==> src/rtl/psram_req_sched_if.sv <==
// Request/completion bundle between the two requesters, the scheduler and psram_core.
// The scheduler takes the slave view; requesters and core together take the master view.
interface psram_req_sched_if #(
  parameter int unsigned ADDR_WIDTH = 26
);
  logic                  en_i;
  logic                  usr_req_i;
  logic                  usr_wen_i;
  logic [ADDR_WIDTH-1:0] usr_addr_i;
  logic [31:0]           usr_wdata_i;
  logic [3:0]            usr_bm_i;
  logic                  usr_gnt_o;
  logic                  usr_done_o;
  logic [31:0]           usr_rdata_o;
  logic                  cfg_req_i;
  logic                  cfg_wen_i;
  logic [7:0]            cfg_wdata_i;
  logic                  cfg_gnt_o;
  logic                  cfg_done_o;
  logic [7:0]            cfg_rdata_o;
  logic                  core_start_o;
  logic                  core_cfg_o;
  logic                  core_wen_o;
  logic [ADDR_WIDTH-1:0] core_addr_o;
  logic [31:0]           core_wdata_o;
  logic [3:0]            core_bm_o;
  logic                  core_done_i;
  logic [31:0]           core_rdata_i;
  logic                  err_o;
  logic                  tmo_o;
  logic                  tmo_clr_i;
  logic                  busy_o;

  modport slave (
    input  en_i, usr_req_i, usr_wen_i, usr_addr_i, usr_wdata_i, usr_bm_i,
    input  cfg_req_i, cfg_wen_i, cfg_wdata_i, core_done_i, core_rdata_i, tmo_clr_i,
    output usr_gnt_o, usr_done_o, usr_rdata_o, cfg_gnt_o, cfg_done_o, cfg_rdata_o,
    output core_start_o, core_cfg_o, core_wen_o, core_addr_o, core_wdata_o, core_bm_o,
    output err_o, tmo_o, busy_o
  );

  modport master (
    output en_i, usr_req_i, usr_wen_i, usr_addr_i, usr_wdata_i, usr_bm_i,
    output cfg_req_i, cfg_wen_i, cfg_wdata_i, core_done_i, core_rdata_i, tmo_clr_i,
    input  usr_gnt_o, usr_done_o, usr_rdata_o, cfg_gnt_o, cfg_done_o, cfg_rdata_o,
    input  core_start_o, core_cfg_o, core_wen_o, core_addr_o, core_wdata_o, core_bm_o,
    input  err_o, tmo_o, busy_o
  );
endinterface

==> src/rtl/psram_req_sched.sv <==
// Round-robin scheduler sharing one psram_core between the AXI user path and the APB
// config path, with a watchdog that aborts a hung core transaction.
module psram_req_sched #(
  parameter int unsigned ADDR_WIDTH  = 26,
  parameter int unsigned WDOG_CYCLES = 4096
) (
  input logic                clk_i,
  input logic                rst_i,
  psram_req_sched_if.slave   bus
);

  typedef enum logic [1:0] {StIdle, StIssue, StWait, StResp} state_e;

  localparam logic [15:0] WdogLast = 16'(WDOG_CYCLES - 1);

  state_e                state_q;
  logic                  prio_cfg_q;
  logic [15:0]           wdog_q;
  logic                  usr_gnt_q, cfg_gnt_q, usr_done_q, cfg_done_q;
  logic [31:0]           usr_rdata_q;
  logic [7:0]            cfg_rdata_q;
  logic                  core_start_q, core_cfg_q, core_wen_q;
  logic [ADDR_WIDTH-1:0] core_addr_q;
  logic [31:0]           core_wdata_q;
  logic [3:0]            core_bm_q;
  logic                  err_q, tmo_q;

  logic grant, pick_cfg;

  always_comb begin
    grant    = bus.en_i & (bus.usr_req_i | bus.cfg_req_i);
    // prio_cfg_q names the side that was not served last
    pick_cfg = bus.cfg_req_i & (~bus.usr_req_i | prio_cfg_q);
  end

  always_ff @(posedge clk_i) begin
    if (rst_i) begin
      state_q      <= StIdle;
      prio_cfg_q   <= 1'b0;
      wdog_q       <= '0;
      usr_gnt_q    <= 1'b0;
      cfg_gnt_q    <= 1'b0;
      usr_done_q   <= 1'b0;
      cfg_done_q   <= 1'b0;
      usr_rdata_q  <= '0;
      cfg_rdata_q  <= '0;
      core_start_q <= 1'b0;
      core_cfg_q   <= 1'b0;
      core_wen_q   <= 1'b0;
      core_addr_q  <= '0;
      core_wdata_q <= '0;
      core_bm_q    <= '0;
      err_q        <= 1'b0;
      tmo_q        <= 1'b0;
    end else begin
      usr_gnt_q    <= 1'b0;
      cfg_gnt_q    <= 1'b0;
      usr_done_q   <= 1'b0;
      cfg_done_q   <= 1'b0;
      core_start_q <= 1'b0;
      err_q        <= 1'b0;
      if (bus.tmo_clr_i) tmo_q <= 1'b0;

      unique case (state_q)
        StIdle: begin
          if (grant) begin
            core_cfg_q <= pick_cfg;
            prio_cfg_q <= ~pick_cfg;
            if (pick_cfg) begin
              cfg_gnt_q    <= 1'b1;
              core_wen_q   <= bus.cfg_wen_i;
              core_addr_q  <= '0;
              core_wdata_q <= {24'h0, bus.cfg_wdata_i};
              core_bm_q    <= 4'b0001;
            end else begin
              usr_gnt_q    <= 1'b1;
              core_wen_q   <= bus.usr_wen_i;
              core_addr_q  <= bus.usr_addr_i;
              core_wdata_q <= bus.usr_wdata_i;
              core_bm_q    <= bus.usr_bm_i;
            end
            state_q <= StIssue;
          end
        end
        StIssue: begin
          core_start_q <= 1'b1;
          wdog_q       <= '0;
          state_q      <= StWait;
        end
        StWait: begin
          if (bus.core_done_i) begin
            // Completion is registered here so the done pulse lands in the RESP cycle
            if (core_cfg_q) begin
              cfg_done_q  <= 1'b1;
              cfg_rdata_q <= bus.core_rdata_i[7:0];
            end else begin
              usr_done_q  <= 1'b1;
              usr_rdata_q <= bus.core_rdata_i;
            end
            state_q <= StResp;
          end else if (wdog_q >= WdogLast) begin
            err_q <= 1'b1;
            tmo_q <= 1'b1;
            if (core_cfg_q) begin
              cfg_done_q  <= 1'b1;
              cfg_rdata_q <= '0;
            end else begin
              usr_done_q  <= 1'b1;
              usr_rdata_q <= '0;
            end
            state_q <= StIdle;
          end else begin
            wdog_q <= wdog_q + 16'd1;
          end
        end
        StResp: begin
          state_q <= StIdle;
        end
        default: begin
          state_q <= StIdle;
        end
      endcase
    end
  end

  assign bus.usr_gnt_o    = usr_gnt_q;
  assign bus.usr_done_o   = usr_done_q;
  assign bus.usr_rdata_o  = usr_rdata_q;
  assign bus.cfg_gnt_o    = cfg_gnt_q;
  assign bus.cfg_done_o   = cfg_done_q;
  assign bus.cfg_rdata_o  = cfg_rdata_q;
  assign bus.core_start_o = core_start_q;
  assign bus.core_cfg_o   = core_cfg_q;
  assign bus.core_wen_o   = core_wen_q;
  assign bus.core_addr_o  = core_addr_q;
  assign bus.core_wdata_o = core_wdata_q;
  assign bus.core_bm_o    = core_bm_q;
  assign bus.err_o        = err_q;
  assign bus.tmo_o        = tmo_q;
  assign bus.busy_o       = (state_q != StIdle);

endmodule

==> src/flat_wrapper.sv <==
// flat-port wrapper written by rule: the top's interface ports become plain ports
module psram_req_sched_flat 
#(
  parameter int unsigned ADDR_WIDTH  = 26,
  parameter int unsigned WDOG_CYCLES = 4096
)
  (clk_i, rst_i, bus_en_i, bus_usr_req_i, bus_usr_wen_i, bus_usr_addr_i, bus_usr_wdata_i, bus_usr_bm_i, bus_cfg_req_i, bus_cfg_wen_i, bus_cfg_wdata_i, bus_core_done_i, bus_core_rdata_i, bus_tmo_clr_i, bus_usr_gnt_o, bus_usr_done_o, bus_usr_rdata_o, bus_cfg_gnt_o, bus_cfg_done_o, bus_cfg_rdata_o, bus_core_start_o, bus_core_cfg_o, bus_core_wen_o, bus_core_addr_o, bus_core_wdata_o, bus_core_bm_o, bus_err_o, bus_tmo_o, bus_busy_o);
  psram_req_sched_if #(.ADDR_WIDTH(ADDR_WIDTH)) bus_i ();
  input logic clk_i;
  input logic rst_i;
  input wire logic [$bits(bus_i.en_i)-1:0] bus_en_i;
  input wire logic [$bits(bus_i.usr_req_i)-1:0] bus_usr_req_i;
  input wire logic [$bits(bus_i.usr_wen_i)-1:0] bus_usr_wen_i;
  input wire logic [$bits(bus_i.usr_addr_i)-1:0] bus_usr_addr_i;
  input wire logic [$bits(bus_i.usr_wdata_i)-1:0] bus_usr_wdata_i;
  input wire logic [$bits(bus_i.usr_bm_i)-1:0] bus_usr_bm_i;
  input wire logic [$bits(bus_i.cfg_req_i)-1:0] bus_cfg_req_i;
  input wire logic [$bits(bus_i.cfg_wen_i)-1:0] bus_cfg_wen_i;
  input wire logic [$bits(bus_i.cfg_wdata_i)-1:0] bus_cfg_wdata_i;
  input wire logic [$bits(bus_i.core_done_i)-1:0] bus_core_done_i;
  input wire logic [$bits(bus_i.core_rdata_i)-1:0] bus_core_rdata_i;
  input wire logic [$bits(bus_i.tmo_clr_i)-1:0] bus_tmo_clr_i;
  output wire logic [$bits(bus_i.usr_gnt_o)-1:0] bus_usr_gnt_o;
  output wire logic [$bits(bus_i.usr_done_o)-1:0] bus_usr_done_o;
  output wire logic [$bits(bus_i.usr_rdata_o)-1:0] bus_usr_rdata_o;
  output wire logic [$bits(bus_i.cfg_gnt_o)-1:0] bus_cfg_gnt_o;
  output wire logic [$bits(bus_i.cfg_done_o)-1:0] bus_cfg_done_o;
  output wire logic [$bits(bus_i.cfg_rdata_o)-1:0] bus_cfg_rdata_o;
  output wire logic [$bits(bus_i.core_start_o)-1:0] bus_core_start_o;
  output wire logic [$bits(bus_i.core_cfg_o)-1:0] bus_core_cfg_o;
  output wire logic [$bits(bus_i.core_wen_o)-1:0] bus_core_wen_o;
  output wire logic [$bits(bus_i.core_addr_o)-1:0] bus_core_addr_o;
  output wire logic [$bits(bus_i.core_wdata_o)-1:0] bus_core_wdata_o;
  output wire logic [$bits(bus_i.core_bm_o)-1:0] bus_core_bm_o;
  output wire logic [$bits(bus_i.err_o)-1:0] bus_err_o;
  output wire logic [$bits(bus_i.tmo_o)-1:0] bus_tmo_o;
  output wire logic [$bits(bus_i.busy_o)-1:0] bus_busy_o;
  assign bus_i.en_i = bus_en_i;
  assign bus_i.usr_req_i = bus_usr_req_i;
  assign bus_i.usr_wen_i = bus_usr_wen_i;
  assign bus_i.usr_addr_i = bus_usr_addr_i;
  assign bus_i.usr_wdata_i = bus_usr_wdata_i;
  assign bus_i.usr_bm_i = bus_usr_bm_i;
  assign bus_i.cfg_req_i = bus_cfg_req_i;
  assign bus_i.cfg_wen_i = bus_cfg_wen_i;
  assign bus_i.cfg_wdata_i = bus_cfg_wdata_i;
  assign bus_i.core_done_i = bus_core_done_i;
  assign bus_i.core_rdata_i = bus_core_rdata_i;
  assign bus_i.tmo_clr_i = bus_tmo_clr_i;
  assign bus_usr_gnt_o = bus_i.usr_gnt_o;
  assign bus_usr_done_o = bus_i.usr_done_o;
  assign bus_usr_rdata_o = bus_i.usr_rdata_o;
  assign bus_cfg_gnt_o = bus_i.cfg_gnt_o;
  assign bus_cfg_done_o = bus_i.cfg_done_o;
  assign bus_cfg_rdata_o = bus_i.cfg_rdata_o;
  assign bus_core_start_o = bus_i.core_start_o;
  assign bus_core_cfg_o = bus_i.core_cfg_o;
  assign bus_core_wen_o = bus_i.core_wen_o;
  assign bus_core_addr_o = bus_i.core_addr_o;
  assign bus_core_wdata_o = bus_i.core_wdata_o;
  assign bus_core_bm_o = bus_i.core_bm_o;
  assign bus_err_o = bus_i.err_o;
  assign bus_tmo_o = bus_i.tmo_o;
  assign bus_busy_o = bus_i.busy_o;
  psram_req_sched #(.ADDR_WIDTH(ADDR_WIDTH), .WDOG_CYCLES(WDOG_CYCLES)) u_core (.clk_i(clk_i), .rst_i(rst_i), .bus(bus_i));
endmodule
==> config.mk <==
export PLATFORM = asap7
export DESIGN_NAME = psram_req_sched_flat
export DESIGN_NICKNAME = d
export VERILOG_FILES = /design/src/rtl/psram_req_sched_if.sv /design/src/rtl/psram_req_sched.sv /design/src/flat_wrapper.sv
export SDC_FILE = /design/constraint.sdc
export NUM_CORES = 1
export LEC_CHECK = 0
export ABC_AREA = 1
export BUFFER_PORTS_ARGS = -buffer_cell BUFx2_ASAP7_75t_R
export CORE_MARGIN = 3
export CORE_UTILIZATION = 30
export CORNER = TC
export CTS_BUF_LIST = BUFx4_ASAP7_75t_R BUFx8_ASAP7_75t_R
export DETAILED_ROUTE_END_ITERATION = 7
export SYNTH_ARGS = -nofsm -noshare
export SYNTH_HDL_FRONTEND = slang
export SYNTH_SLANG_ARGS = --single-unit
==> constraint.sdc <==
# times in ps, capacitances in fF
create_clock -name clk_i -period 290 [get_ports clk_i]
set_clock_uncertainty 10 [all_clocks]
set_input_delay 14.5 -clock clk_i [delete_from_list [all_inputs] [get_ports clk_i]]
set_output_delay 14.5 -clock clk_i [all_outputs]
set_load 0.5 [all_outputs]
==> asap7_excerpts/config.mk <==
# Excerpt of asap7/config.mk
# A value set with ?= is a default, which the design's own settings replace.
export DONT_USE_CELLS          = *x1p*_ASAP7* *xp*_ASAP7*
export DONT_USE_CELLS          += SDF* ICG*
export MIN_ROUTING_LAYER       ?= M2
export MIN_CLK_ROUTING_LAYER   ?= M4
export MAX_ROUTING_LAYER       ?= M7
==> asap7_excerpts/tech.lef <==
# Excerpt of asap7/lef/asap7_tech_1x_201209.lef
LAYER M1
  TYPE ROUTING ;
  DIRECTION VERTICAL ;
  PITCH 0.036 ;
  WIDTH 0.018 ;
END M1
LAYER M2
  TYPE ROUTING ;
  DIRECTION HORIZONTAL ;
  WIDTH 0.018 ;
  PITCH 0.045 0.036 ;
END M2
LAYER M3
  TYPE ROUTING ;
  DIRECTION VERTICAL ;
  PITCH 0.036 ;
  WIDTH 0.018 ;
END M3
LAYER M4
  TYPE ROUTING ;
  DIRECTION HORIZONTAL ;
  PITCH 0.048 ;
  WIDTH 0.024 ;
END M4
LAYER M5
  TYPE ROUTING ;
  DIRECTION VERTICAL ;
  PITCH 0.048 ;
  WIDTH 0.024 ;
END M5
LAYER M6
  TYPE ROUTING ;
  DIRECTION HORIZONTAL ;
  PITCH 0.064 ;
  WIDTH 0.032 ;
END M6
LAYER M7
  TYPE ROUTING ;
  DIRECTION VERTICAL ;
  PITCH 0.064 ;
  WIDTH 0.032 ;
  TYPE ROUTING ;
  DIRECTION VERTICAL ;
END M7
# Excerpt of asap7/lef/asap7sc7p5t_28_R_1x_220121a.lef
SITE asap7sc7p5t
  CLASS CORE ;
  SIZE 0.054 BY 0.270 ;
END asap7sc7p5t
==> asap7_excerpts/setRC.tcl <==
# Excerpt of asap7/setRC.tcl
# kohm/um and fF/um, for estimates until the routed wires are extracted.
set_layer_rc -layer M2 -resistance 4.62311E-02 -capacitance 1.84542E-01
set_layer_rc -layer M3 -resistance 3.63251E-02 -capacitance 1.53955E-01
set_layer_rc -layer M4 -resistance 2.03083E-02 -capacitance 1.89434E-01
set_layer_rc -layer M5 -resistance 1.93005E-02 -capacitance 1.71593E-01
set_layer_rc -layer M6 -resistance 1.18619E-02 -capacitance 1.76146E-01
set_layer_rc -layer M7 -resistance 1.25311E-02 -capacitance 1.47030E-01
set_wire_rc -signal -resistance 3.23151E-02 -capacitance 1.73323E-01
set_wire_rc -clock -resistance 5.13971E-02 -capacitance 1.44549E-01
==> asap7_excerpts/cells.lib <==
/* An excerpt, not the whole library; the values are those that the flow read. It holds, for a
   selection of cell families, the type with the most instances after synthesis (run 1). It also
   covers part of the worst setup path after layout (run 1). Some of that path's arcs have their
   delay table, in full. Further tables are examples, with their first few index points only. Units
   and nominal conditions, the same in each file, are given once. Other cells, attributes and tables
   are omitted. */
/* asap7/lib/NLDM/asap7sc7p5t_AO_RVT_TT_nldm_211120.lib.gz */
library (asap7sc7p5t_AO_RVT_TT_nldm_211120) {
  delay_model : table_lookup;
  capacitive_load_unit (1,ff);
  leakage_power_unit : "1pW";
  time_unit : "1ps";
  voltage_unit : "1V";
  nom_temperature : 25;
  nom_voltage : 0.7;
  operating_conditions (PVT_0P7V_25C) {
    process : 1;
    temperature : 25;
    voltage : 0.7;
  }
  cell (AOI21x1_ASAP7_75t_R) {
    area : 0.11664;
    leakage_power () {
      value : 126.959;
    }
    pin (Y) {
      direction : output;
      function : "(!A1 * !B) + (!A2 * !B)";
    }
    pin (A1) {
      direction : input;
      capacitance : 1.11252;
    }
    pin (A2) {
      direction : input;
      capacitance : 0.963289;
    }
    pin (B) {
      direction : input;
      capacitance : 1.13437;
    }
  }
}
/* asap7/lib/NLDM/asap7sc7p5t_INVBUF_RVT_TT_nldm_220122.lib.gz */
library (asap7sc7p5t_INVBUF_RVT_TT_nldm_211120) {
  lu_table_template (delay_template_7x7_x1) {
    variable_1 : input_net_transition;
    variable_2 : total_output_net_capacitance;
  }
  cell (INVx1_ASAP7_75t_R) {
    area : 0.04374;
    leakage_power () {
      value : 51.1588;
    }
    pin (Y) {
      direction : output;
      function : "!A";
      timing () {
        related_pin : "A";
        timing_sense : negative_unate;
        timing_type : combinational;
        cell_fall (delay_template_7x7_x1) {
          index_1 ("5, 10, 20, 40, 80, 160, 320");
          index_2 ("0.72, 1.44, 2.88, 5.76, 11.52, 23.04, 46.08");
          values ( \
            "6.00518, 8.39622, 13.0781, 22.4237, 41.1426, 78.379, 153.031", \
            "7.71302, 10.1596, 14.8368, 24.1492, 42.761, 80.0613, 154.617", \
            "10.1061, 13.3743, 18.4017, 27.697, 46.399, 83.5346, 158.105", \
            "13.269, 17.8226, 24.5832, 35.049, 53.655, 90.7296, 165.181", \
            "17.3575, 23.7179, 33.1966, 47.1425, 68.0362, 105.158, 179.514", \
            "22.5185, 31.2389, 44.3655, 63.7283, 92.1292, 134.491, 208.906", \
            "28.6074, 40.4989, 58.5851, 85.3283, 124.678, 182.428, 267.697" \
          );
        }
      }
    }
    pin (A) {
      direction : input;
      capacitance : 0.619928;
    }
  }
}
/* asap7/lib/NLDM/asap7sc7p5t_OA_RVT_TT_nldm_211120.lib.gz */
library (asap7sc7p5t_OA_RVT_TT_nldm_211120) {
  cell (OAI21x1_ASAP7_75t_R) {
    area : 0.11664;
    leakage_power () {
      value : 140.085;
    }
    pin (Y) {
      direction : output;
      function : "(!A1 * !A2) + (!B)";
    }
    pin (A1) {
      direction : input;
      capacitance : 1.1124;
    }
    pin (A2) {
      direction : input;
      capacitance : 0.952497;
    }
    pin (B) {
      direction : input;
      capacitance : 1.25069;
    }
  }
}
/* asap7/lib/NLDM/asap7sc7p5t_SEQ_RVT_TT_nldm_220123.lib */
library (asap7sc7p5t_SEQ_RVT_TT_nldm_220123) {
  lu_table_template (delay_template_7x7) {
    variable_1 : input_net_transition;
    variable_2 : total_output_net_capacitance;
  }
  power_lut_template (passive_power_template_7x1) {
    variable_1 : input_transition_time;
  }
  cell (DFFHQNx1_ASAP7_75t_R) {
    area : 0.2916;
    leakage_power () {
      value : 229.737;
    }
    pin (QN) {
      direction : output;
      function : "IQN";
      timing () {
        related_pin : "CLK";
        timing_sense : non_unate;
        timing_type : rising_edge;
        cell_rise (delay_template_7x7) {
          index_1 ("5, 10, 20, 40, 80, 160, 320");
          index_2 ("0.72, 1.44, 2.88, 5.76, 11.52, 23.04, 46.08");
          values ( \
            "46.8856, 51.7585, 59.6949, 73.0025, 96.6372, 142.289, 233.065", \
            "48.6113, 53.4897, 61.4278, 74.7336, 98.3684, 144.016, 234.801", \
            "51.8696, 56.7494, 64.6866, 77.9935, 101.628, 147.28, 238.056", \
            "57.2704, 62.1524, 70.0953, 83.3979, 107.046, 152.682, 243.462", \
            "64.7174, 69.5804, 77.5282, 90.8352, 114.478, 160.117, 250.894", \
            "74.8327, 79.7006, 87.6505, 100.964, 124.6, 170.263, 261.046", \
            "88.0252, 92.9301, 100.866, 114.184, 137.832, 183.475, 274.383" \
          );
        }
      }
    }
    pin (CLK) {
      direction : input;
      capacitance : 0.474736;
      internal_power () {
        when : "(!D * !QN)";
        fall_power (passive_power_template_7x1) {
          index_1 ("5, 10, 20");
          values ( \
            "0.573837, 0.570405, 0.564506" \
          );
        }
      }
    }
    pin (D) {
      direction : input;
      capacitance : 0.558822;
    }
    ff (IQN,IQNN) {
      clocked_on : "CLK";
      next_state : "!D";
    }
  }
}
/* asap7/lib/NLDM/asap7sc7p5t_SIMPLE_RVT_TT_nldm_211120.lib.gz */
library (asap7sc7p5t_SIMPLE_RVT_TT_nldm_211120) {
  lu_table_template (delay_template_7x7_x1) {
    variable_1 : input_net_transition;
    variable_2 : total_output_net_capacitance;
  }
  cell (NAND2x1_ASAP7_75t_R) {
    area : 0.08748;
    leakage_power () {
      value : 91.2355;
    }
    pin (Y) {
      direction : output;
      function : "(!A) + (!B)";
    }
    pin (A) {
      direction : input;
      capacitance : 0.990183;
    }
    pin (B) {
      direction : input;
      capacitance : 0.990331;
    }
  }
  cell (NOR2x2_ASAP7_75t_R) {
    area : 0.1458;
    pin (Y) {
      direction : output;
      function : "(!A * !B)";
      timing () {
        related_pin : "B";
        timing_sense : negative_unate;
        timing_type : combinational;
        cell_rise (delay_template_7x7_x1) {
          index_1 ("5, 10, 20, 40, 80, 160, 320");
          index_2 ("1.44, 2.88, 5.76, 11.52, 23.04, 46.08, 92.16");
          values ( \
            "8.34589, 11.2507, 17.0118, 28.2723, 50.7796, 95.738, 185.601", \
            "9.89096, 12.8734, 18.6496, 29.9308, 52.5435, 97.4514, 187.264", \
            "12.4282, 16.01, 21.7877, 33.1574, 55.6265, 100.49, 190.381", \
            "15.8227, 20.4957, 27.949, 39.6375, 62.1807, 107.256, 196.874", \
            "20.1114, 26.5314, 36.6688, 52.0416, 75.9927, 120.925, 210.315", \
            "25.5267, 34.1195, 47.5992, 68.4126, 100.217, 147.987, 238.288", \
            "32.1251, 43.3743, 61.5303, 89.5269, 132.023, 196.224, 293.337" \
          );
        }
      }
    }
    pin (A) {
      direction : input;
      capacitance : 1.93079;
    }
    pin (B) {
      direction : input;
      capacitance : 2.05083;
    }
  }
}
[Cells and area after synthesis (run 1), for the excerpt's cell types]
Instances and area
  INVx1: count 136, total area 5.949 sq um
  DFFHQNx1: count 130, total area 37.908 sq um
  NAND2x1: count 76, total area 6.648 sq um
  AOI21x1: count 59, total area 6.882 sq um
  OAI21x1: count 44, total area 5.132 sq um
  NOR2x2: count 3, total area 0.437 sq um
  other types (16): count 168, total area 17.511 sq um
  total: count 616, total area 80.467 sq um

[Slew, load and delay along the final worst setup path (run 1)]
With extracted wires. A load is pins plus wire; the timer also models wire resistance, so a delay can differ from the table's value at that load.
Launch
  kind: reg2reg
  launch clock arrival: 77.5 ps
Arc by arc
  DFFHQNx1: arc CLK to QN, edge in and out rise to rise, input wire delay 0.0 ps, input slew 17.0 ps, output load 4.39 fF, cell delay 70.5 ps
  INVx1: arc A to Y, edge in and out rise to fall, input wire delay 0.1 ps, input slew 51.2 ps, output load 3.37 fF, cell delay 28.8 ps
  NOR2x2: arc B to Y, edge in and out fall to rise, input wire delay 0.4 ps, input slew 34.6 ps, output load 5.76 fF, cell delay 26.0 ps
  AND3x1: arc A to Y, edge in and out rise to rise, input wire delay 0.5 ps, input slew 34.5 ps, output load 2.23 fF, cell delay 36.9 ps
  BUFx6f: arc A to Y, edge in and out rise to rise, input wire delay 0.3 ps, input slew 26.6 ps, output load 27.33 fF, cell delay 33.7 ps
  NAND2x1: arc B to Y, edge in and out rise to fall, input wire delay 10.2 ps, input slew 58.0 ps, output load 0.84 fF, cell delay 15.0 ps
  BUFx2: arc A to Y, edge in and out fall to fall, input wire delay 0.1 ps, input slew 18.0 ps, output load 1.36 fF, cell delay 22.9 ps
  AOI21x1: arc A1 to Y, edge in and out fall to rise, input wire delay 0.2 ps, input slew 9.5 ps, output load 1.00 fF, cell delay 12.0 ps
End of the path
  arrival: 335.2 ps
  required time: 339.0 ps
  path slack: 3.8 ps

==> flow_metrics.py, run 1 <==
metrics = {
    "global_routing": {
        "grt_pass1_vias": 6654,
        "grt_pass1_wl_um": 3650,
        "grt_max_degree": 52,
        "track_usage_pct": 5.85,
        "grt_overflow": 0,
    },
    "placement": {
        "globalplace.congestion": 0.529,
        "dp.cells": 934,
        "post_dp_cell_area_um2": 98.9,
        "dp_hpwl_um": 1820,
        "io_buffers": 222,
    },
    "layout": {
        "layout_commonest_cell": "BUFx2",
        "regArea_um2": 37.9,
        "multi_input_area_um2": 33.2,
        "final_cell_mix": "BUFx2 (633), INVx1 (134), DFFHQNx1 (130)",
        "fin_cells": 1385,
        "layout-drive-gt1-share_pct": 56.7,
        "stdcell_area_um2": 135,
        "final_util_pct": 51.8,
        "n_fill_cell": 1205,
        "nNetsFinal": 1366,
        "synthToLayoutAreaGrowth_pct": 67.2,
        "insertedDiodeCount": 0,
    },
    "clock_tree": {
        "cts-htree-levels": 4,
        "cts_buffer_depth": 2,
        "cts_root_buffer": "BUFx4",
        "clk_latency_ps": 78,
        "cts_made_buffers": 17,
        "clock_sinks": 130,
        "clkTransAtPathRegs_ps": 18,
        "cts_tree": "built",
    },
    "setup_path": {
        "slowest_stage": "DFFHQNx1",
        "critPathRequiredTime_ps": 339,
        "end_kind": "flip-flop",
        "worst-setup-path-type": "flip-flop to flip-flop",
        "critical_path.cell_chain": "INVx1, NOR2x2, AND3x1, BUFx6f, NAND2x1, BUFx2, AOI21x1",
        "path_max_fanout": 23,
        "arrival_ps": 335,
        "start_kind": "flip-flop",
        "critPathMaxStageDelay_ps": 71,
    },
    "timing": {
        "period_share_pct": 98.7,
        "worstMarginPinSlew_ps": 158,
        "hold_slack_ps": 3.80,
        "slew_viol_final": 0,
        "relSlewSlack_pct": 50.6,
        "fin_crit_ps": 286,
        "setup_violations": 0,
        "hold_viol": 0,
        "fmax_mhz": 3490,
    },
    "floorplan": {
        "ioPinCount": 223,
        "die_y_um": 22.4,
        "die-area_um2": 501,
        "rows": 59,
        "core_area_um2": 260,
        "start_util_pct": 31.0,
        "die_w_um": 22.4,
    },
    "logic_synthesis": {
        "yosys.area.top_type": "DFFHQNx1",
        "synthTopCellsByArea": "DFFHQNx1 (47%), AOI21x1 (8.6%), NAND2x1 (8.3%)",
        "ys_warn_count": 1,
        "synth_nets": 727,
        "synth_seq_cells": 130,
        "synth_area_um2": 80.5,
        "netlist_instances": 616,
        "synth.distinct_cells": 22,
        "synth_top_area_share_pct": 47.1,
        "yosysSeqAreaShare_pct": 47.1,
        "syn-mean-instance-area_um2": 0.131,
    },
    "power_and_ir_drop": {
        "p_leak_nw": 130,
        "power_mw": 1.38,
        "ir_drop_uv": 4220,
        "power_density_nw_per_um2": 10300,
    },
    "drt": {
        "m3_length_um": 1310,
        "routed.top_layer": "M7",
        "drtIter0Drc": 113,
        "wl_m2_um": 932,
        "drc": 0,
        "wl_um": 2870,
        "ant_nets": 0,
        "first_pass_iters": 3,
        "wire_per_inst_um": 2.07,
        "vias": 8018,
        "wl_m4_um": 362,
        "viasPerCell": 5.79,
    },
    "worst_hold_path": {
        "hp-class": "input pin to flip-flop",
    },
    "job": {
        "max_cap_violations": 0,
    },
    "status": {
        "status": "finished clean",
    },
}
## cell type report
class | instances | area share, %
Timing Repair Buffer | 660 | 36.7
Sequential cell | 130 | 28.2
Multi-Input combinational cell | 310 | 24.7
Inverter | 136 | 4.44
Tap cell | 118 | 2.56
Clock buffer | 17 | 2.16
Clock inverter | 14 | 1.28
## worst max-delay path: cells and delay by family, from the launching register on
family          cells  cell delay (ps)
simple gates        3               78
flops               1               71
compound gates      1               12
buf+inv             3               85
## report_power, final
part / internal, mW / total, mW / switching (mW)
sequential: 0.583 / 0.595 / 0.0120
combinational: 0.173 / 0.330 / 0.158
clock: 0.217 / 0.454 / 0.237
total: 0.973 / 1.38 / 0.406
## what timing repair did
item | CTS | global route
hold endpoints to repair | 125 | 120
gates resized for setup | 0 | 9
setup endpoints to repair | 0 | 76
setup buffers | 0 | 7
hold buffers | 194 | 218
## flip-flops by register name (all words and copies together), names as in the netlist, 2 cells and up
| register | flops |
|---|---|
| u_core.wdog_q | 16 |
| u_core.bus.core_bm_o | 4 |
| u_core.bus.cfg_rdata_o | 8 |
| u_core.bus.usr_rdata_o | 32 |
| u_core.state_q | 2 |
| u_core.bus.core_addr_o | 26 |
| u_core.bus.core_wdata_o | 32 |
## synth_stat cells (all sizes together)
cell / number
INV: 136
DFFHQN: 130
NAND2: 79
AOI21: 59
AO32: 53
OAI21: 44
BUF: 40
NOR2: 22
AND3: 16
AO21: 9
XOR2: 9
AOI22: 5
OA21: 5
AND2: 4
AOI211: 2
OA211: 1
OR2: 1
OR3: 1
## logic make-up (layout without fill, tap and decap cells)
logic type | Yosys count | after routing | synth area share (%)
compound gates | 178 | 178 | 25.7
xor+xnor | 9 | 9 | 1.79
buf+inv | 176 | 827 | 11.6
flops | 130 | 130 | 47.1
simple gates | 123 | 123 | 13.8
## routing by layer
metal / up-vias / track usage, %
M3: 500 / 10.2
M5: 4 / 3.79
M6: 2 / 0
M7: - / 0
M2: 4075 / 10.7
M4: 168 / 4.48
M1: 3269 / -
## through the flow
step | setup WS (ps) | setup TNS (ps)
2_1_floorplan | 12.5 | 0
3_3_place_gp | 10.8 | 0
3_5_place_dp | 5.73 | 0
4_1_cts | 3.17 | 0
5_1_grt | -3.03 | -11.7
6_report | 3.79 | 0
## worst paths after layout
kind | startpoint | to | slack (ps) | cells past startpoint
hold / removal | bus_core_rdata_i[4] | u_core.bus.cfg_rdata_o[4]$_SDFFE_PP0P_ | 4 | 6
hold reg to reg | u_core.wdog_q[14]$_SDFFE_PP0P_ | u_core.wdog_q[14]$_SDFFE_PP0P_ | 44 | 1
setup / recovery | u_core.state_q[0]$_SDFFE_PP0P_ | u_core.bus.usr_rdata_o[16]$_SDFFE_PP0P_ | 4 | 7
setup reg to reg | u_core.state_q[0]$_SDFFE_PP0P_ | u_core.bus.usr_rdata_o[16]$_SDFFE_PP0P_ | 4 | 7
Power figures use the tool's default switching activity.
==> run 2: changes to the inputs <==
--- a/config.mk
+++ b/config.mk
@@ -8,7 +8,7 @@
 export ABC_AREA = 1
 export BUFFER_PORTS_ARGS = -buffer_cell BUFx2_ASAP7_75t_R
 export CORE_MARGIN = 3
-export CORE_UTILIZATION = 30
+export CORE_UTILIZATION = 35
 export CORNER = TC
 export CTS_BUF_LIST = BUFx4_ASAP7_75t_R BUFx8_ASAP7_75t_R
 export DETAILED_ROUTE_END_ITERATION = 7
==> run 2 against run 1 <==
The run now ends with negative hold slack unresolved. Sequential power about the same. Final area increased by 0.95%. Sequential share of layout area down 0.26 points.
==> flow_metrics.py, run 2 (synthesis gave the netlist of run 1 again) <==
metrics = {
    "power_and_ir_drop": {
        "power_mw": 1.41,
        "power_frac_seq_pct": 42.1,
        "clock_power_share_pct": 34.6,
        "power_density_nw_per_um2": 10400,
        "p_comb_share_pct": 23.3,
        "swShare_pct": 30.5,
        "p_leak_nw": 131,
        "p_int_mw": 0.980,
        "ir_drop_uv": 4150,
        "switchingPower_mw": 0.431,
    },
    "global_routing": {
        "grt_overflow": 0,
        "grt_pass1_wl_um": 3620,
        "grt_max_degree": 48,
        "grt_pass1_vias": 6628,
        "track_usage_pct": 6.47,
    },
    "floorplan": {
        "start_util_pct": 35.8,
        "die_y_um": 21.2,
        "die_w_um": 21.2,
        "ioPinCount": 223,
        "core_area_um2": 225,
        "rows": 55,
        "die-area_um2": 448,
    },
    "setup_path": {
        "r2r_end": "u_core.bus.core_addr_o[18]$_SDFFE_PP0P_",
        "cp-endpoint": "u_core.bus.core_addr_o[18]$_SDFFE_PP0P_",
        "rr_worst_depth": 7,
        "start_kind": "flip-flop",
        "worst-setup-path-type": "flip-flop to flip-flop",
        "path_max_fanout": 47,
        "r2r-start": "u_core.state_q[0]$_SDFFE_PP0P_",
        "crit_path_start": "u_core.state_q[0]$_SDFFE_PP0P_",
        "end_kind": "flip-flop",
        "ff2ff_setup_slack_ps": 0.8,
        "arrival_ps": 346,
        "critPathRequiredTime_ps": 347,
    },
    "layout": {
        "layout-drive-gt1-share_pct": 57.1,
        "stdcell_area_um2": 136,
        "insertedDiodeCount": 0,
        "layout_commonest_cell": "BUFx2",
        "final_cell_mix": "BUFx2 (645), INVx1 (134), DFFHQNx1 (129)",
        "final_util_pct": 60.5,
        "fin_cells": 1384,
        "synthToLayoutAreaGrowth_pct": 68.8,
        "nNetsFinal": 1372,
    },
    "timing": {
        "fin_crit_ps": 289,
        "fmax_mhz": 3460,
        "slew_viol_final": 0,
        "relSlewSlack_pct": 54.0,
        "hold_viol": 2,
        "setup_violations": 0,
        "worstMarginPinSlew_ps": 147,
        "hold_slack_ps": -2.78,
        "period_share_pct": 99.7,
        "tns_ps": 0,
        "setup_slack_ps": 0.803,
    },
    "drt": {
        "wl_um": 2840,
        "drtIter0Drc": 122,
        "wire_per_inst_um": 2.05,
        "ant_nets": 0,
        "first_pass_iters": 4,
        "vias": 8074,
        "drc": 0,
        "viasPerCell": 5.83,
    },
    "placement": {
        "globalplace.congestion": 0.523,
        "io_buffers": 222,
        "dp.cells": 928,
        "dp_hpwl_um": 1800,
        "pre_cts_slack_ps": 11.1,
        "post_dp_cell_area_um2": 98.7,
    },
    "status": {
        "violations": "negative hold slack",
        "status": "finished with violations",
    },
    "clock_tree": {
        "cts_tree": "built",
        "cts_made_buffers": 17,
        "cts_buffer_depth": 2,
        "clkTransAtPathRegs_ps": 18,
        "cts-htree-levels": 4,
        "clk_latency_ps": 79,
        "cts_setup_buffers": 0,
        "clock_sinks": 130,
        "cts_root_buffer": "BUFx4",
    },
    "job": {
        "max_cap_violations": 0,
    },
    "worst_hold_path": {
        "hp-class": "input pin to flip-flop",
    },
}
==> run 2: changes by cell type in the layout (fill, tap and decap cells not counted), moves of 2 or more <==
cell          before  now
CKINVDCx5p33       2    4
INVx3              3    0
BUFx3             16   14
CKINVDCx6p67       0    2
INVx4              1    3
BUFx2            633  645
INVx5              3    1
CKINVDCx8          0    2
BUFx10             4    1
==> run 2: worst min-delay path by stage <==
| stage | from | end | cells after the start |
|---|---|---|---|
| floorplan | bus_usr_wdata_i[0] | u_core.bus.core_wdata_o[0]$_SDFFE_PP0P_ | 2 |
| global placement | bus_usr_wdata_i[29] | u_core.bus.core_wdata_o[29]$_SDFFE_PP0P_ | 2 |
| detailed placement | bus_usr_wdata_i[30] | u_core.bus.core_wdata_o[30]$_SDFFE_PP0P_ | 2 |
| CTS | bus_cfg_wdata_i[0] | u_core.bus.core_wdata_o[0]$_SDFFE_PP0P_ | 3 |
| global route | bus_usr_wdata_i[7] | u_core.bus.core_wdata_o[7]$_SDFFE_PP0P_ | 6 |
| finish | bus_usr_wdata_i[7] | u_core.bus.core_wdata_o[7]$_SDFFE_PP0P_ | 6 |
==> run 2: per-layer routing <==
layer	vias to the layer above	part of all wire [%]	track usage, %	wire, um
M1	3282	-	-	-
M2	4107	32	11.1	896
M3	499	49	11.9	1380
M4	176	10	4.08	283
M5	6	9.7	5.16	276
M6	4	0	0	0
M7	-	0	0	0
==> run 2: power groups by stage <==
stage / combinational, mW / sequential [mW] / clock (mW)
2_1_floorplan: 0.140 / 0.614 / 0
5_1_grt: 0.346 / 0.594 / 0.512
6_report: 0.329 / 0.594 / 0.488
3_3_place_gp: 0.222 / 0.613 / 0
3_5_place_dp: 0.223 / 0.614 / 0
4_1_cts: 0.273 / 0.594 / 0.496
==> run 2: critical path, cell delays in order, from the launching register on <==
cell      delay [ps]
DFFHQNx2          75
NAND2x2           21
NOR2x1            18
BUFx3             32
NOR2x1            17
BUFx10            30
AO32x1            35
BUFx2             21
==> run 2: cell type report <==
type / count / area (um^2)
clock buffers: 17 / 2.90
clock inverters: 15 / 3.28
fillers: 1055 / 88.7
inverters: 136 / 5.98
multi-input cells: 310 / 33.2
flip-flops and latches: 130 / 37.9
well taps: 110 / 3.21
repair buffers: 666 / 49.3
==> run 2: repair_timing <==
item / 4_1_cts / 5_1_grt
setup endpoints to repair: 0 / 44
hold buffers: 193 / 231
resized for setup: 0 / 3
endpoints found under the hold margin: 117 / 116
==> run 3: changes to the inputs <==
--- a/config.mk
+++ b/config.mk
@@ -6,12 +6,12 @@
 export NUM_CORES = 1
 export LEC_CHECK = 0
 export ABC_AREA = 1
-export BUFFER_PORTS_ARGS = -buffer_cell BUFx2_ASAP7_75t_R
 export CORE_MARGIN = 3
 export CORE_UTILIZATION = 35
 export CORNER = TC
 export CTS_BUF_LIST = BUFx4_ASAP7_75t_R BUFx8_ASAP7_75t_R
 export DETAILED_ROUTE_END_ITERATION = 7
+export DONT_BUFFER_PORTS = 1
 export SYNTH_ARGS = -nofsm -noshare
 export SYNTH_HDL_FRONTEND = slang
 export SYNTH_SLANG_ARGS = --single-unit
==> run 3 against run 2 <==
The run still ends with negative hold slack unresolved. Combinational power decreased by 26%. Die area is the same. Final area down 17%. Power is 6.5% lower. Non-clock buffer count fell by 319. Routed wire length is 9.0% lower. Sequential share of layout area increased by 5.9 points. Utilization down 11 points. Critical path depth did not move. Hold slack got worse by 47 ps. Clock power decreased by 2%. Critical endpoint is now u_core.bus.core_wdata_o[6]$_SDFFE_PP0P_. Largest cell class is now sequential cells.
==> flow_metrics.py, run 3 (synthesis gave the netlist of run 1 again) <==
metrics = {
    "status": {
        "status": "finished with violations",
        "violations": "negative hold slack",
    },
    "clock_tree": {
        "clkTransAtPathRegs_ps": 18,
        "clk_latency_ps": 78,
        "cts-htree-levels": 4,
        "cts_made_buffers": 17,
        "cts_tree": "built",
        "clock_sinks": 130,
        "cts_buffer_depth": 2,
        "cts_root_buffer": "BUFx4",
    },
    "layout": {
        "final_cell_mix": "BUFx2 (326), INVx1 (134), DFFHQNx1 (129)",
        "layout_commonest_cell": "BUFx2",
        "n_fill_cell": 979,
        "fin_cells": 1065,
        "nNetsFinal": 1053,
        "layout-drive-gt1-share_pct": 42.8,
        "synthToLayoutAreaGrowth_pct": 39.3,
        "insertedDiodeCount": 0,
    },
    "floorplan": {
        "ioPinCount": 223,
        "die-area_um2": 448,
        "die_y_um": 21.2,
        "core_area_um2": 225,
        "start_util_pct": 35.8,
        "rows": 55,
        "die_w_um": 21.2,
    },
    "timing": {
        "hold_slack_ps": -49.4,
        "setup_violations": 0,
        "setup_slack_ps": 8.19,
        "relSlewSlack_pct": 29.3,
        "worstMarginPinSlew_ps": 226,
        "hold_viol": 90,
        "tns_ps": 0,
        "slew_viol_final": 0,
        "fin_crit_ps": 282,
        "period_share_pct": 97.2,
        "fmax_mhz": 3550,
    },
    "worst_hold_path": {
        "min_path_cells": 3,
        "hp-class": "input pin to flip-flop",
    },
    "power_and_ir_drop": {
        "p_comb_share_pct": 18.6,
        "swShare_pct": 29.9,
        "ir_drop_uv": 4110,
        "power_density_nw_per_um2": 11800,
        "switchingPower_mw": 0.395,
        "power_frac_seq_pct": 45.1,
        "power_mw": 1.32,
        "p_int_mw": 0.924,
        "p_leak_nw": 98.4,
        "clock_power_share_pct": 36.3,
    },
    "setup_path": {
        "cp-endpoint": "u_core.bus.core_wdata_o[6]$_SDFFE_PP0P_",
        "ff2ff_setup_slack_ps": 8,
        "critPathRequiredTime_ps": 352,
        "end_kind": "flip-flop",
        "start_kind": "flip-flop",
        "r2r_end": "u_core.bus.core_wdata_o[6]$_SDFFE_PP0P_",
        "path_max_fanout": 46,
        "crit_path_start": "u_core.state_q[0]$_SDFFE_PP0P_",
        "worst-setup-path-type": "flip-flop to flip-flop",
        "rr_worst_depth": 7,
        "r2r-start": "u_core.state_q[0]$_SDFFE_PP0P_",
        "arrival_ps": 344,
    },
    "placement": {
        "io_buffers": 0,
        "globalplace.congestion": 0.534,
        "dp_hpwl_um": 1720,
        "dp.cells": 703,
        "pre_cts_slack_ps": -4.46,
    },
    "global_routing": {
        "grt_pass1_vias": 5723,
        "track_usage_pct": 5.95,
        "grt_pass1_wl_um": 3310,
        "grt_max_degree": 49,
        "grt_overflow": 0,
    },
    "drt": {
        "drc": 0,
        "first_pass_iters": 4,
        "drtIter0Drc": 163,
        "viasPerCell": 6.39,
        "vias": 6805,
        "wl_um": 2580,
        "ant_nets": 0,
        "wire_per_inst_um": 2.42,
    },
    "job": {
        "max_cap_violations": 0,
    },
}
==> run 3: cell types whose count changed in the layout (fill, tap and decap cells not counted), sizes merged <==
cell	delta
CKINVDC	-3
INV	+2
BUF	-318
==> run 3: power groups by stage <==
stage,clock (mW),combinational [mW],sequential (mW)
after floorplan,0,0.140,0.614
after global placement,0,0.152,0.614
after detailed placement,0,0.155,0.614
after CTS,0.486,0.203,0.594
after global routing,0.503,0.257,0.595
final,0.479,0.245,0.595
==> run 3: area by class of cell <==
type | count | area, um^2 | area share [%]
Clock buffer | 18 | 3.08 | 2.74
Clock inverter | 14 | 2.49 | 2.22
Inverter | 136 | 5.98 | 5.33
Multi-Input combinational cell | 310 | 33.3 | 29.7
Sequential cell | 130 | 37.9 | 33.8
Tap cell | 110 | 3.21 | 2.86
Timing Repair Buffer | 347 | 26.2 | 23.3
==> run 3: what timing repair did <==
action	CTS	global route
pin swaps	0	2
setup endpoints to repair	5	39
setup buffers	0	3
hold buffers	149	178
endpoints found under the hold margin	129	104
==> run 3: worst max-delay path, stage by stage, from the launching register on <==
cell and delay, ps:
DFFHQNx2 74, NAND2x2 26, NOR2x1 29, NAND2x1 27, INVx1 18, BUFx6f 28, AO21x1 32, AO21x1 21
==> run 3: worst min-delay path by stage <==
stage                         from                                        to  slack, ps
2_1_floorplan   bus_usr_wdata_i[0]   u_core.bus.core_wdata_o[0]$_SDFFE_PP0P_         11
3_3_place_gp                 rst_i   u_core.bus.usr_rdata_o[23]$_SDFFE_PP0P_         11
3_5_place_dp                 rst_i   u_core.bus.usr_rdata_o[27]$_SDFFE_PP0P_         10
4_1_cts        bus_usr_wdata_i[28]  u_core.bus.core_wdata_o[28]$_SDFFE_PP0P_        -58
5_1_grt              bus_cfg_wen_i        u_core.bus.core_wen_o$_SDFFE_PP0P_        -55
6_report             bus_cfg_wen_i        u_core.bus.core_wen_o$_SDFFE_PP0P_        -49
==> run 3: per-stage QoR <==
stage	utilization, %	area, um^2
floorplan	-	80.5
global placement	36.6	82.2
detailed placement	36.6	82.2
CTS	44.0	98.8
global route	49.9	112
finish	49.9	112
==> run 3: layer usage <==
metal	GRT usage (%)	routed length [um]	share of wire [%]
M2	9.73	715	28
M7	0	0	0
M4	4.55	363	14
M3	11.1	1200	47
M6	0	0	0
M5	4.19	296	11
